[src/rtl/pong_match_if.sv]
// ============================================================================
//  Module      : pong_match_if
//  Description : Control/status bundle between the frame-timing/button logic
//                and the pong match sequencer.
//  Revision    : 1.0  initial release
// ============================================================================
`default_nettype none

interface pong_match_if;
   logic       frame_tick;
   logic       start_btn;
   logic       serve_btn;
   logic       miss_top;
   logic       miss_bot;
   logic       logo_en;
   logic       ball_run;
   logic       serve_pulse;
   logic       serve_dir;
   logic [7:0] p1_score;
   logic [7:0] p2_score;
   logic [1:0] winner;
   logic [2:0] state_o;

   // Master drives events and observes status; slave is the sequencer.
   modport master (
      output frame_tick, start_btn, serve_btn, miss_top, miss_bot,
      input  logo_en, ball_run, serve_pulse, serve_dir,
             p1_score, p2_score, winner, state_o
   );

   modport slave (
      input  frame_tick, start_btn, serve_btn, miss_top, miss_bot,
      output logo_en, ball_run, serve_pulse, serve_dir,
             p1_score, p2_score, winner, state_o
   );
endinterface

`default_nettype wire

[src/rtl/pong_match_ctrl.sv]
// ============================================================================
//  Module      : pong_match_ctrl
//  Description : Game-flow sequencer: serve/rally/point/over control, scores
//                and winner detection, all timing counted in frames.
//  Revision    : 1.0  initial release
// ============================================================================
`default_nettype none

module pong_match_ctrl #(
   parameter int WIN_SCORE     = 11,
   parameter int PAUSE_FRAMES  = 60,
   parameter int SERVE_TIMEOUT = 180
) (
   input  wire logic    pixel_clk,
   input  wire logic    rst_n,
   pong_match_if.slave  bus
);

   localparam int CNT_MAX = (PAUSE_FRAMES > SERVE_TIMEOUT) ? PAUSE_FRAMES : SERVE_TIMEOUT;
   localparam int CNT_W   = ($clog2(CNT_MAX + 1) > 8) ? $clog2(CNT_MAX + 1) : 8;

   localparam logic [2:0] ST_IDLE  = 3'd0;
   localparam logic [2:0] ST_SERVE = 3'd1;
   localparam logic [2:0] ST_RALLY = 3'd2;
   localparam logic [2:0] ST_POINT = 3'd3;
   localparam logic [2:0] ST_OVER  = 3'd4;

   localparam logic [CNT_W-1:0] C_PAUSE_LAST = CNT_W'(PAUSE_FRAMES - 1);
   localparam logic [CNT_W-1:0] C_TO_LAST    = CNT_W'((SERVE_TIMEOUT == 0) ? 0 : SERVE_TIMEOUT - 1);
   localparam logic [CNT_W-1:0] C_CNT_SAT    = {CNT_W{1'b1}};
   localparam logic [7:0]       C_WIN        = 8'(WIN_SCORE);
   localparam bit               C_AUTO_EN    = (SERVE_TIMEOUT != 0);

   logic [2:0]       state_q, state_d;
   logic [CNT_W-1:0] cnt_q, cnt_d;
   logic [7:0]       p1_q, p1_d;
   logic [7:0]       p2_q, p2_d;
   logic [1:0]       winner_q, winner_d;
   logic             dir_q, dir_d;
   logic             pulse_q, pulse_d;
   logic             start_btn_q;
   logic             serve_btn_q;

   logic w_start_rise;
   logic w_serve_rise;
   logic w_auto_serve;
   logic w_serve_go;
   logic w_win_p1;
   logic w_win_p2;
   logic w_pause_done;

   assign w_start_rise = bus.start_btn & ~start_btn_q;
   assign w_serve_rise = bus.serve_btn & ~serve_btn_q;
   assign w_auto_serve = C_AUTO_EN & bus.frame_tick & (cnt_q == C_TO_LAST);
   assign w_serve_go   = w_serve_rise | w_auto_serve;
   assign w_win_p1     = (p1_q == C_WIN);
   assign w_win_p2     = (p2_q == C_WIN);
   assign w_pause_done = bus.frame_tick & (cnt_q == C_PAUSE_LAST);

   // State and datapath registers; button history resets high so a button
   // held through reset produces no edge.
   always_ff @(posedge pixel_clk) begin
      if (!rst_n) begin
         state_q     <= ST_IDLE;
         cnt_q       <= '0;
         p1_q        <= '0;
         p2_q        <= '0;
         winner_q    <= 2'b00;
         dir_q       <= 1'b0;
         pulse_q     <= 1'b0;
         start_btn_q <= 1'b1;
         serve_btn_q <= 1'b1;
      end else begin
         state_q     <= state_d;
         cnt_q       <= cnt_d;
         p1_q        <= p1_d;
         p2_q        <= p2_d;
         winner_q    <= winner_d;
         dir_q       <= dir_d;
         pulse_q     <= pulse_d;
         start_btn_q <= bus.start_btn;
         serve_btn_q <= bus.serve_btn;
      end
   end

   always_comb begin
      state_d = state_q;
      case (state_q)
         ST_IDLE, ST_OVER: begin
            if (w_start_rise) state_d = ST_SERVE;
         end
         ST_SERVE: begin
            if (w_serve_go) state_d = ST_RALLY;
         end
         ST_RALLY: begin
            if (bus.miss_top || bus.miss_bot) state_d = ST_POINT;
         end
         ST_POINT: begin
            if (w_win_p1 || w_win_p2) state_d = ST_OVER;
            else if (w_pause_done)    state_d = ST_SERVE;
         end
         default: state_d = ST_IDLE;
      endcase
   end

   always_comb begin
      cnt_d    = cnt_q;
      p1_d     = p1_q;
      p2_d     = p2_q;
      winner_d = winner_q;
      dir_d    = dir_q;
      pulse_d  = (state_q == ST_SERVE) && (state_d == ST_RALLY);

      // A tick on a transition cycle is not credited to the new state.
      if (state_d != state_q)
         cnt_d = '0;
      else if (bus.frame_tick && (cnt_q != C_CNT_SAT))
         cnt_d = cnt_q + 1'b1;

      case (state_q)
         ST_IDLE, ST_OVER: begin
            if (w_start_rise) begin
               p1_d     = '0;
               p2_d     = '0;
               winner_d = 2'b00;
               dir_d    = 1'b0;
            end
         end
         ST_RALLY: begin
            if (bus.miss_top && !bus.miss_bot) begin
               if (p2_q != C_WIN) p2_d = p2_q + 8'd1;
               dir_d = 1'b1;
            end else if (bus.miss_bot && !bus.miss_top) begin
               if (p1_q != C_WIN) p1_d = p1_q + 8'd1;
               dir_d = 1'b0;
            end
         end
         ST_POINT: begin
            if (w_win_p1)      winner_d = 2'b01;
            else if (w_win_p2) winner_d = 2'b10;
         end
         default: ;
      endcase
   end

   assign bus.state_o     = state_q;
   assign bus.logo_en     = (state_q == ST_IDLE);
   assign bus.ball_run    = (state_q == ST_RALLY);
   assign bus.serve_pulse = pulse_q;
   assign bus.serve_dir   = dir_q;
   assign bus.p1_score    = p1_q;
   assign bus.p2_score    = p2_q;
   assign bus.winner      = winner_q;

endmodule

`default_nettype wire

[src/flat_wrapper.sv]
// flat-port wrapper written by rule: the top's interface ports become plain ports
module pong_match_ctrl_flat 
#(
   parameter int WIN_SCORE     = 11,
   parameter int PAUSE_FRAMES  = 60,
   parameter int SERVE_TIMEOUT = 180
)
  (pixel_clk, rst_n, bus_frame_tick, bus_start_btn, bus_serve_btn, bus_miss_top, bus_miss_bot, bus_logo_en, bus_ball_run, bus_serve_pulse, bus_serve_dir, bus_p1_score, bus_p2_score, bus_winner, bus_state_o);
  pong_match_if bus_i ();
  input  wire logic pixel_clk;
  input  wire logic rst_n;
  input wire logic [$bits(bus_i.frame_tick)-1:0] bus_frame_tick;
  input wire logic [$bits(bus_i.start_btn)-1:0] bus_start_btn;
  input wire logic [$bits(bus_i.serve_btn)-1:0] bus_serve_btn;
  input wire logic [$bits(bus_i.miss_top)-1:0] bus_miss_top;
  input wire logic [$bits(bus_i.miss_bot)-1:0] bus_miss_bot;
  output wire logic [$bits(bus_i.logo_en)-1:0] bus_logo_en;
  output wire logic [$bits(bus_i.ball_run)-1:0] bus_ball_run;
  output wire logic [$bits(bus_i.serve_pulse)-1:0] bus_serve_pulse;
  output wire logic [$bits(bus_i.serve_dir)-1:0] bus_serve_dir;
  output wire logic [$bits(bus_i.p1_score)-1:0] bus_p1_score;
  output wire logic [$bits(bus_i.p2_score)-1:0] bus_p2_score;
  output wire logic [$bits(bus_i.winner)-1:0] bus_winner;
  output wire logic [$bits(bus_i.state_o)-1:0] bus_state_o;
  assign bus_i.frame_tick = bus_frame_tick;
  assign bus_i.start_btn = bus_start_btn;
  assign bus_i.serve_btn = bus_serve_btn;
  assign bus_i.miss_top = bus_miss_top;
  assign bus_i.miss_bot = bus_miss_bot;
  assign bus_logo_en = bus_i.logo_en;
  assign bus_ball_run = bus_i.ball_run;
  assign bus_serve_pulse = bus_i.serve_pulse;
  assign bus_serve_dir = bus_i.serve_dir;
  assign bus_p1_score = bus_i.p1_score;
  assign bus_p2_score = bus_i.p2_score;
  assign bus_winner = bus_i.winner;
  assign bus_state_o = bus_i.state_o;
  pong_match_ctrl #(.WIN_SCORE(WIN_SCORE), .PAUSE_FRAMES(PAUSE_FRAMES), .SERVE_TIMEOUT(SERVE_TIMEOUT)) u_core (.pixel_clk(pixel_clk), .rst_n(rst_n), .bus(bus_i));
endmodule
[config.mk]
export PLATFORM = asap7
export DESIGN_NAME = pong_match_ctrl_flat
export DESIGN_NICKNAME = d
export VERILOG_FILES = /design/src/rtl/pong_match_if.sv /design/src/rtl/pong_match_ctrl.sv /design/src/flat_wrapper.sv
export SDC_FILE = /design/constraint.sdc
export NUM_CORES = 1
export LEC_CHECK = 0
export BUFFER_PORTS_ARGS = -buffer_cell BUFx4_ASAP7_75t_R
export CAP_MARGIN = 20
export CORE_MARGIN = 1.2
export CORE_UTILIZATION = 56
export CORNER = WC
export CTS_BUF_LIST = BUFx16f_ASAP7_75t_R
export CTS_CLUSTER_SIZE = 8
export DETAILED_ROUTE_END_ITERATION = 6
export GPL_TIMING_DRIVEN = 0
export PLACE_DENSITY = 0.81
export SLEW_MARGIN = 40
export SYNTH_ARGS = -nofsm -noshare
export SYNTH_HDL_FRONTEND = slang
export SYNTH_SLANG_ARGS = --single-unit
[constraint.sdc]
# times in ps, capacitances in fF
create_clock -name pixel_clk -period 530 [get_ports pixel_clk]
set_input_delay 106 -clock pixel_clk [delete_from_list [all_inputs] [get_ports pixel_clk]]
set_output_delay 106 -clock pixel_clk [all_outputs]
set_load 0.5 [all_outputs]
[asap7_excerpts/config.mk]
# Excerpt of asap7/config.mk
# The design's config.mk overrides what is set with ?=.
export DONT_USE_CELLS          = *x1p*_ASAP7* *xp*_ASAP7*
export DONT_USE_CELLS          += SDF* ICG*
export PLACE_DENSITY ?= 0.60
export MIN_ROUTING_LAYER       ?= M2
export MIN_CLK_ROUTING_LAYER   ?= M4
export MAX_ROUTING_LAYER       ?= M7
[asap7_excerpts/tech.lef]
# Excerpt of asap7/lef/asap7_tech_1x_201209.lef
LAYER M2
  TYPE ROUTING ;
  DIRECTION HORIZONTAL ;
  WIDTH 0.018 ;
  PITCH 0.045 0.036 ;
END M2
LAYER M3
  TYPE ROUTING ;
  DIRECTION VERTICAL ;
  PITCH 0.036 ;
  WIDTH 0.018 ;
END M3
LAYER M4
  TYPE ROUTING ;
  DIRECTION HORIZONTAL ;
  PITCH 0.048 ;
  WIDTH 0.024 ;
END M4
LAYER M5
  TYPE ROUTING ;
  DIRECTION VERTICAL ;
  PITCH 0.048 ;
  WIDTH 0.024 ;
END M5
LAYER M6
  TYPE ROUTING ;
  DIRECTION HORIZONTAL ;
  PITCH 0.064 ;
  WIDTH 0.032 ;
END M6
LAYER M7
  TYPE ROUTING ;
  DIRECTION VERTICAL ;
  PITCH 0.064 ;
  WIDTH 0.032 ;
  TYPE ROUTING ;
  DIRECTION VERTICAL ;
END M7
# Excerpt of asap7/lef/asap7sc7p5t_28_R_1x_220121a.lef
SITE asap7sc7p5t
  CLASS CORE ;
  SIZE 0.054 BY 0.270 ;
END asap7sc7p5t
[asap7_excerpts/setRC.tcl]
# Excerpt of asap7/setRC.tcl
# Resistance in kohm and capacitance in fF, per um of wire. Final timing uses extracted values instead.
set_layer_rc -layer M2 -resistance 4.62311E-02 -capacitance 1.84542E-01
set_layer_rc -layer M3 -resistance 3.63251E-02 -capacitance 1.53955E-01
set_layer_rc -layer M4 -resistance 2.03083E-02 -capacitance 1.89434E-01
set_layer_rc -layer M5 -resistance 1.93005E-02 -capacitance 1.71593E-01
set_layer_rc -layer M6 -resistance 1.18619E-02 -capacitance 1.76146E-01
set_layer_rc -layer M7 -resistance 1.25311E-02 -capacitance 1.47030E-01
set_wire_rc -signal -resistance 3.23151E-02 -capacitance 1.73323E-01
set_wire_rc -clock -resistance 5.13971E-02 -capacitance 1.44549E-01
[asap7_excerpts/cells.lib]
/* Excerpt of the cell library that the flow read, with its values unchanged. Cells: for some kinds
   of gate, the type with the most instances after synthesis. Some cells of the worst setup path
   after synthesis are included. Delay tables are given for some arcs of that path. The other tables
   are samples, cut to their first index points. All files have the units and conditions of the
   first. Other cells, attributes and tables are omitted. */
/* asap7/lib/NLDM/asap7sc7p5t_INVBUF_RVT_SS_nldm_220122.lib.gz */
library (asap7sc7p5t_INVBUF_RVT_SS_nldm_211120) {
  delay_model : table_lookup;
  capacitive_load_unit (1,ff);
  leakage_power_unit : "1pW";
  time_unit : "1ps";
  voltage_unit : "1V";
  nom_temperature : 100;
  nom_voltage : 0.63;
  operating_conditions (PVT_0P63V_100C) {
    process : 1;
    temperature : 100;
    voltage : 0.63;
  }
  lu_table_template (delay_template_7x7_x1) {
    variable_1 : input_net_transition;
    variable_2 : total_output_net_capacitance;
  }
  power_lut_template (power_template_7x7_x1) {
    variable_1 : input_transition_time;
    variable_2 : total_output_net_capacitance;
  }
  cell (INVx1_ASAP7_75t_R) {
    area : 0.04374;
    leakage_power () {
      value : 707.158;
    }
    pin (Y) {
      direction : output;
      function : "!A";
      internal_power () {
        related_pin : "A";
        rise_power (power_template_7x7_x1) {
          index_1 ("5, 10");
          index_2 ("0.72, 1.44, 2.88");
          values ( \
            "0.0958784, 0.0973585, 0.0984107", \
            "0.0931376, 0.0952473, 0.0964876" \
          );
        }
      }
    }
    pin (A) {
      direction : input;
      capacitance : 0.578766;
    }
  }
  cell (INVx2_ASAP7_75t_R) {
    area : 0.05832;
    pin (Y) {
      direction : output;
      function : "!A";
      timing () {
        related_pin : "A";
        timing_sense : negative_unate;
        timing_type : combinational;
        cell_fall (delay_template_7x7_x1) {
          index_1 ("5, 10, 20, 40, 80, 160, 320");
          index_2 ("1.44, 2.88, 5.76, 11.52, 23.04, 46.08, 92.16");
          values ( \
            "7.64839, 11.1772, 18.1694, 32.1173, 59.9632, 115.725, 227.122", \
            "9.46342, 13.0007, 20.0403, 33.9318, 61.8148, 117.44, 228.859", \
            "12.669, 16.7959, 23.8112, 37.7325, 65.6073, 121.241, 232.515", \
            "17.0873, 22.8326, 31.5101, 45.5291, 73.4547, 129.268, 240.304", \
            "23.0666, 31.2309, 43.3065, 60.842, 88.9141, 143.928, 254.577", \
            "31.041, 42.288, 59.2652, 84.1483, 119.386, 175.811, 286.956", \
            "41.5641, 57.5085, 81.2322, 115.708, 165.692, 236.708, 349.171" \
          );
        }
      }
    }
    pin (A) {
      direction : input;
      capacitance : 1.10936;
    }
  }
}
/* asap7/lib/NLDM/asap7sc7p5t_SEQ_RVT_SS_nldm_220123.lib */
library (asap7sc7p5t_SEQ_RVT_SS_nldm_220123) {
  power_lut_template (passive_power_template_7x1) {
    variable_1 : input_transition_time;
  }
  cell (DFFHQNx1_ASAP7_75t_R) {
    area : 0.2916;
    leakage_power () {
      value : 3148.24;
    }
    pin (QN) {
      direction : output;
      function : "IQN";
    }
    pin (CLK) {
      direction : input;
      capacitance : 0.446638;
      internal_power () {
        when : "(!D * !QN)";
        fall_power (passive_power_template_7x1) {
          index_1 ("5, 10, 20");
          values ( \
            "0.451302, 0.449199, 0.445102" \
          );
        }
      }
    }
    pin (D) {
      direction : input;
      capacitance : 0.524726;
    }
    ff (IQN,IQNN) {
      clocked_on : "CLK";
      next_state : "!D";
    }
  }
}
/* asap7/lib/NLDM/asap7sc7p5t_SIMPLE_RVT_SS_nldm_211120.lib.gz */
library (asap7sc7p5t_SIMPLE_RVT_SS_nldm_211120) {
  lu_table_template (delay_template_7x7_x1) {
    variable_1 : input_net_transition;
    variable_2 : total_output_net_capacitance;
  }
  cell (AND2x2_ASAP7_75t_R) {
    area : 0.08748;
    pin (Y) {
      direction : output;
      function : "(A * B)";
      timing () {
        related_pin : "A";
        timing_sense : positive_unate;
        timing_type : combinational;
        cell_fall (delay_template_7x7_x1) {
          index_1 ("5, 10, 20, 40, 80, 160, 320");
          index_2 ("1.44, 2.88, 5.76, 11.52, 23.04, 46.08, 92.16");
          values ( \
            "29.7527, 34.4868, 42.5076, 57.0719, 85.2622, 141.189, 252.828", \
            "31.3607, 36.1011, 44.1189, 58.6922, 86.8876, 142.822, 254.451", \
            "34.9035, 39.6551, 47.6741, 62.2518, 90.4581, 146.419, 258.05", \
            "42.3114, 47.0452, 55.0957, 69.66, 97.8873, 153.835, 265.47", \
            "54.4402, 59.4088, 67.629, 82.23, 110.448, 166.352, 277.993", \
            "70.7507, 76.2048, 84.874, 99.809, 128.063, 183.918, 295.538", \
            "92.7815, 98.9218, 108.398, 123.932, 152.463, 208.434, 320.044" \
          );
        }
      }
    }
    pin (A) {
      direction : input;
      capacitance : 0.447496;
    }
    pin (B) {
      direction : input;
      capacitance : 0.490388;
    }
  }
  cell (AND3x1_ASAP7_75t_R) {
    area : 0.08748;
    leakage_power () {
      value : 1507.8;
    }
    pin (Y) {
      direction : output;
      function : "(A * B * C)";
    }
    pin (A) {
      direction : input;
      capacitance : 0.548668;
    }
    pin (B) {
      direction : input;
      capacitance : 0.511133;
    }
    pin (C) {
      direction : input;
      capacitance : 0.510343;
    }
  }
}
After elaboration in Yosys (flattened, before gate mapping). Index checks and enable logic that the tools add are counted. W data, S select, Z words.

Logic and storage cells: 80. Memory bits (read-only): 0. Bits in registers: 33. Bits in writable memories: 0. Memories: 0. Bits in latches: 0. Output and inout bits: 25. Bits of input ports: 7.

Multiply operators: 0. Divide/modulo/power cells: 0. Equality and inequality tests: 21. Magnitude comparators: 0. Add/subtract/negate cells: 3. Muxes and demuxes: 22. Bitwise gates (word level): 8. Reductions and logical operators: 17. Shift operators: 0.

Operators with widths (count): $mux W8 (6); $pmux W8 S2 (2); $add A8 B1 Y8 const B (3); $eq A8 B4 Y1 const B (2); $ne A8 B4 Y1 const B (2); $mux W3 (5); $pmux W3 S4 (1); $ne A2 B1 Y1 const B (5); $eq A3 B2 Y1 const B (3); $eq A8 B6 Y1 const B (1); $eq A8 B8 Y1 const B (1); $ne A8 B8 Y1 const B (1); $mux W2 (3); $ne A3 B1 Y1 const B (2); $reduce_and A3 Y1 (2); $reduce_and A5 Y1 (1); $and A1 B1 Y1 (4); $logic_and A1 B1 Y1 (4); $pmux W2 S2 (1); $reduce_and A4 Y1 (1); $reduce_bool A2 Y1 (2); $reduce_or A2 Y1 (2); $eq A3 B1 Y1 const B (1); $eq A3 B3 Y1 const B (1); other kinds (9) (15).

Logic depth before layout (Yosys ltp).
Word-level depth: 7. Mapped depth: 8. Depth with buffers taken out: 6.

Worst setup path after synthesis. OpenSTA, ideal clock, no wires.

Kind: input port to flip-flop. From: input bus_frame_tick. To: register u_core.cnt_q[0]. Data arrival time: 456.2 ps. Stages on the path: 7. Slack: 65.2 ps. Buffers on the path: 1. Data required time: 521.4 ps. Setup time: 8.6 ps. Cells stage by stage: INVx2 -> OR5x1 -> OR5x1 -> AO33x2 -> OA211x2 -> BUFx6f -> AND2x2.

Cells in the longest elaborated chain, start to end: 6. Elaborated cells between the ends (all ways): 10. Classes of those cells: 1 x eq/ne; 4 x mux; 3 x bitwise; 2 x reduce/logical.

Ends and longest elaborated chain: from (decl) (line flat_wrapper.sv:12) `input wire logic [$bits(bus_i.frame_tick)-1:0] bus_frame_tick;`; $and A1 B1 Y1, on equally long branches (line pong_match_ctrl.sv:58, pong_match_ctrl.sv:54); $mux W3 or $or A1 B1 Y1 (tied branches) (line pong_match_ctrl.sv:100, pong_match_ctrl.sv:55); $mux W3, on equally long branches (line pong_match_ctrl.sv:99, pong_match_ctrl.sv:93); $pmux W3 S4 (line pong_match_ctrl.sv:88) `case (state_q)`; $ne A3 B3 Y1 (line pong_match_ctrl.sv:115) `if (state_d != state_q)`; $reduce_or A2 Y1 (no source line); to (signal assigned) (line pong_match_ctrl.sv:75) `cnt_q <= cnt_d;`; to (decl) (line pong_match_ctrl.sv:35) `logic [CNT_W-1:0] cnt_q, cnt_d;`.

Parallel ways exist; a longest one is shown, timed or not. A chain may end at the register's enable or synchronous reset.

Worst setup path after layout.
From: register u_core.cnt_q[6]. To: register u_core.cnt_q[0].

Cells in the longest elaborated chain, start to end: 7. Elaborated cells between the ends (all ways): 13. Classes of those cells: 4 x eq/ne; 4 x mux; 3 x bitwise; 2 x reduce/logical.

Ends and longest elaborated chain (line): $eq A8 B6 Y1 or $eq A8 B8 Y1 (tied branches) (pong_match_ctrl.sv:58, pong_match_ctrl.sv:54); $and A1 B1 Y1, on equally long branches (pong_match_ctrl.sv:58, pong_match_ctrl.sv:54); $mux W3 or $or A1 B1 Y1 (tied branches) (pong_match_ctrl.sv:100, pong_match_ctrl.sv:55); $mux W3, on equally long branches (pong_match_ctrl.sv:99, pong_match_ctrl.sv:93); $pmux W3 S4 (pong_match_ctrl.sv:88); $ne A3 B3 Y1 (pong_match_ctrl.sv:115); $reduce_or A2 Y1 (no source line).

Parallel ways exist; a longest one is shown, timed or not.

The excerpt's cells in the synthesized netlist.
Cells by type: DFFHQNx1 (count 33, area 9.623 um^2); INVx1 (count 32, area 1.400 um^2); AND3x1 (count 15, area 1.312 um^2); AND2x2 (count 13, area 1.137 um^2); INVx2 (count 2, area 0.117 um^2); other types (24) (count 110, area 11.912 um^2); total (count 205, area 25.500 um^2).

Cell delays on the worst setup path before layout. OpenSTA, ideal clock, no wires.

Kind: input port to flip-flop. Input arrival: 106.0 ps.

Arcs: INVx2 (timing arc A -> Y, edges rise -> fall, slew at the input 0.0 ps, output load 2.00 fF, cell delay 7.2 ps); OR5x1 (timing arc E -> Y, edges fall -> fall, slew at the input 11.0 ps, output load 2.44 fF, cell delay 86.8 ps); OR5x1 (timing arc E -> Y, edges fall -> fall, slew at the input 44.6 ps, output load 0.92 fF, cell delay 79.4 ps); AO33x2 (timing arc A3 -> Y, edges fall -> fall, slew at the input 28.9 ps, output load 0.48 fF, cell delay 65.0 ps); OA211x2 (timing arc A2 -> Y, edges fall -> fall, slew at the input 19.9 ps, output load 1.12 fF, cell delay 51.1 ps); BUFx6f (timing arc A -> Y, edges fall -> fall, slew at the input 22.9 ps, output load 3.92 fF, cell delay 31.0 ps); AND2x2 (timing arc A -> Y, edges fall -> fall, slew at the input 14.1 ps, output load 0.52 fF, cell delay 29.8 ps).

Data arrival time: 456.2 ps. Data required time: 521.4 ps. Slack: 65.2 ps.

==> impl_results.md <==
- Root buf cell: BUFx16f
- Clock sinks: 33
- Peak supply drop: roughly 1.5 mV
- Area Growth Syn to Fin: 24.6%
- PortBufs: 31
- CP endpoint kind: flop
- Total gr overflow: 0
- Fmax: between 2 and 2.5 GHz
- DRT Wirelength: between 400 and 500 um
- Fill count: 220
- CTS max path bufs: 2
- RSZ-0062 raised after global routing: no
- WL/cell: 1.56 um
- CTS tree: done
- Final Cycle Share: roughly 91%
- Site row count: 24
- Critical path class: reg2reg
- Synth area leaders: DFFHQNx1, OAI21x1, INVx1
- # Max-Cap Violations: 0
- Switching Share: 19.7%
- Final Hold Viols: 0
- Crit path max-delay family: simple AND/OR/NAND/NOR gates
- DRT Pass-1 Iters: 4
- Minimum clock period: 482 ps
- Core Footprint: ~43 um2
- Status: finished clean
- TNS Setup: 0 ps
- I/O pin total: 32
- Slew Limit Headroom: between 60% and 70%
- Clock latency at the later pin of the worst-skew pair: approximately 54 ps
- Ant diodes: 0
- Post-synthesis register bit count: 33
- CTS Buf Count: 5
- Largest net degree at the start of global routing: 11
- Die width: 9.15 um
- Ys async rst share: 0%
- Pwr/cell area: 4590 nW/um2
- CTS resizes: 0
- Ratio of cells with drive above 1 in the final layout: ~39%
- Final HPWL DP: 347 um
- Average size of a mapped cell: between 0.1 and 0.15 um2
- Clock share of power: 51.1%
- Share of Yosys cell area claimed by the top area cell type: 37.7%
- Cell mode on critical path: OR5x1
- Leakage: between 0.4 and 0.5 uW
- Ys flop type: DFFHQNx1
- Post-synthesis sequential area ratio: between 30% and 40%
- Vias: ~1900
- Slowest stage cell, crit path: DFFHQNx1
- CP bufs+invs: 2
- Syn nets: between 200 and 250
- Yosys warnings: 1
- Worst stage delay on the critical path: roughly 100 ps
- GRT Util Overall: under 10%
- Initial DRC Count: 36
- Final setup vio count: 0
- DIE AREA: 83.7 um2
- Int Power: roughly 120 uW
- Count leader, synth: DFFHQNx1
- Initial core utilization: slightly below 60%
- Residual DRC: 0
- Post-Synthesis Cells: between 200 and 250
- Final clock skew: around 2.6 ps
- Final Slew Violations: 0
- Gpl congestion: around 0.5
- Netlist cell types: 29
- Critical Path RT: between 500 and 600 ps
- Worst-path maximum fanout: 8
- Global-route wire length before repair: slightly below 800 um
- CTS clk-pin slew, worst paths: approximately 14 ps
- Total Power: around 150 uW
- Startpoint Class: flop
- Vias in the first global route: about 1700
- Worst hold path type: in2reg
- Most frequent cells after synthesis: DFFHQNx1, INVx1, AND3x1
- Vias per cell: 6.53
- Mapped Area: approximately 26 um2
- Psw: 28.8 uW
- Worst slew pin tran: slightly below 100 ps
- Comb power frac: ~6.9%
- Htree depth: 2
- Leading area contributor after synthesis: DFFHQNx1
- Setup Buffers After CTS: 0
- Cell Chain, Critical Path: INVx1 > OR5x1 > OR5x1 > AO33x2 > OA211x2 > BUFx6f > AND2x2
- Height of the die: between 9 and 10 um
- Nets@finish: 250
- Antenna Violating Nets Remaining: 0
- Reg power frac: about two fifths
- Arrival time at the worst endpoint: roughly 530 ps
- CTS Hold Bufs: 0
==> registers in the layout, indices dropped and copies added (netlist names), 2 cells and up <==
signal and flops:
u_core.bus.winner 2, u_core.bus.p1_score 8, u_core.bus.p2_score 8, u_core.cnt_q 8, u_core.bus.state_o 3
==> final cells by class <==
| cell class | count | area (um2) | share of cell area (%) |
|---|---|---|---|
| Sequential cell | 33 | 9.62 | 30.3 |
| Clock inverter | 2 | 0.102 | 0.321 |
| Buffer | 9 | 0.729 | 2.29 |
| Clock buffer | 5 | 1.60 | 5.05 |
| Tap cell | 48 | 1.40 | 4.41 |
| Inverter | 34 | 1.52 | 4.77 |
| Timing Repair Buffer | 31 | 3.16 | 9.96 |
| Multi-Input combinational cell | 129 | 13.6 | 42.9 |
==> worst min-delay path: cells and delay by family <==
family | cells | cell delay [ps]
buffers and inverters | 2 | 53
and+or+nand+nor | 1 | 14
==> logic make-up (layout without fill, tap and decap cells) <==
logic type             Yosys count  after routing  synth area share [%]
buffers and inverters           43             81                  8.81
AO/OA/AOI/OAI                   44             44                  19.3
AND/OR/NAND/NOR                 76             76                  28.5
flip-flops                      33             33                  37.7
XOR/XNOR                         9              9                  5.66
==> per-layer routing <==
layer / track usage [%] / wire length, um
M6: 0 / 0
M5: 2.42 / 15
M3: 12.4 / 203
M2: 16.2 / 189
M4: 2.81 / 45
M7: 0 / 0
==> cell usage in the layout (no fill, tap or decap), drive strengths merged, types with 2 or more instances in the layout <==
master  netlist  routed
OR4           7       7
XNOR2         7       7
NOR3          2       2
AO21          6       6
AOI21         2       2
OR2           3       3
NOR2          7       7
AND5          2       2
BUF           9      45
OA211         6       6
DFFHQN       33      33
XOR2          2       2
NAND2         7       7
OAI21        13      13
OR5           6       6
OA21         11      11
AND3         18      18
AO22          2       2
OR3           8       8
AO221         2       2
AND4          2       2
AND2         13      13
INV          34      36
==> worst paths after layout <==
check,from,endpoint,slack (ps),depth (start not counted)
setup / recovery,u_core.cnt_q[6],u_core.cnt_q[0],48,7
hold / removal,bus_start_btn,u_core.start_btn_q,101,3
hold reg to reg,u_core.bus.p2_score[2],u_core.bus.p2_score[2],110,2
setup reg to reg,u_core.cnt_q[6],u_core.cnt_q[0],48,7
==> power groups by stage <==
| stage | sequential [uW] | clock (uW) | combinational (uW) |
|---|---|---|---|
| global placement | 62.4 | 0 | 9.99 |
| global route | 61.2 | 77.2 | 10.6 |
| finish | 61.2 | 74.6 | 10.0 |
| CTS | 61.2 | 75.0 | 10.1 |
| floorplan | 62.3 | 0 | 7.00 |
| detailed placement | 62.5 | 0 | 9.99 |
==> metrics by stage <==
| stage | util (%) | hold WS, ps | cell area (um2) | std cells | setup slack [ps] |
|---|---|---|---|---|---|
| floorplan | - | 103 | 25.5 | 205 | 65.2 |
| global placement | 69.3 | 109 | 30.1 | 284 | 14.8 |
| detailed placement | 69.3 | 110 | 30.1 | 284 | 14.6 |
| CTS | 73.2 | 102 | 31.8 | 291 | 47.9 |
| global route | 73.2 | 104 | 31.8 | 291 | 36.9 |
| finish | 73.2 | 101 | 31.8 | 291 | 47.7 |
(Power assumes the default switching activity.)
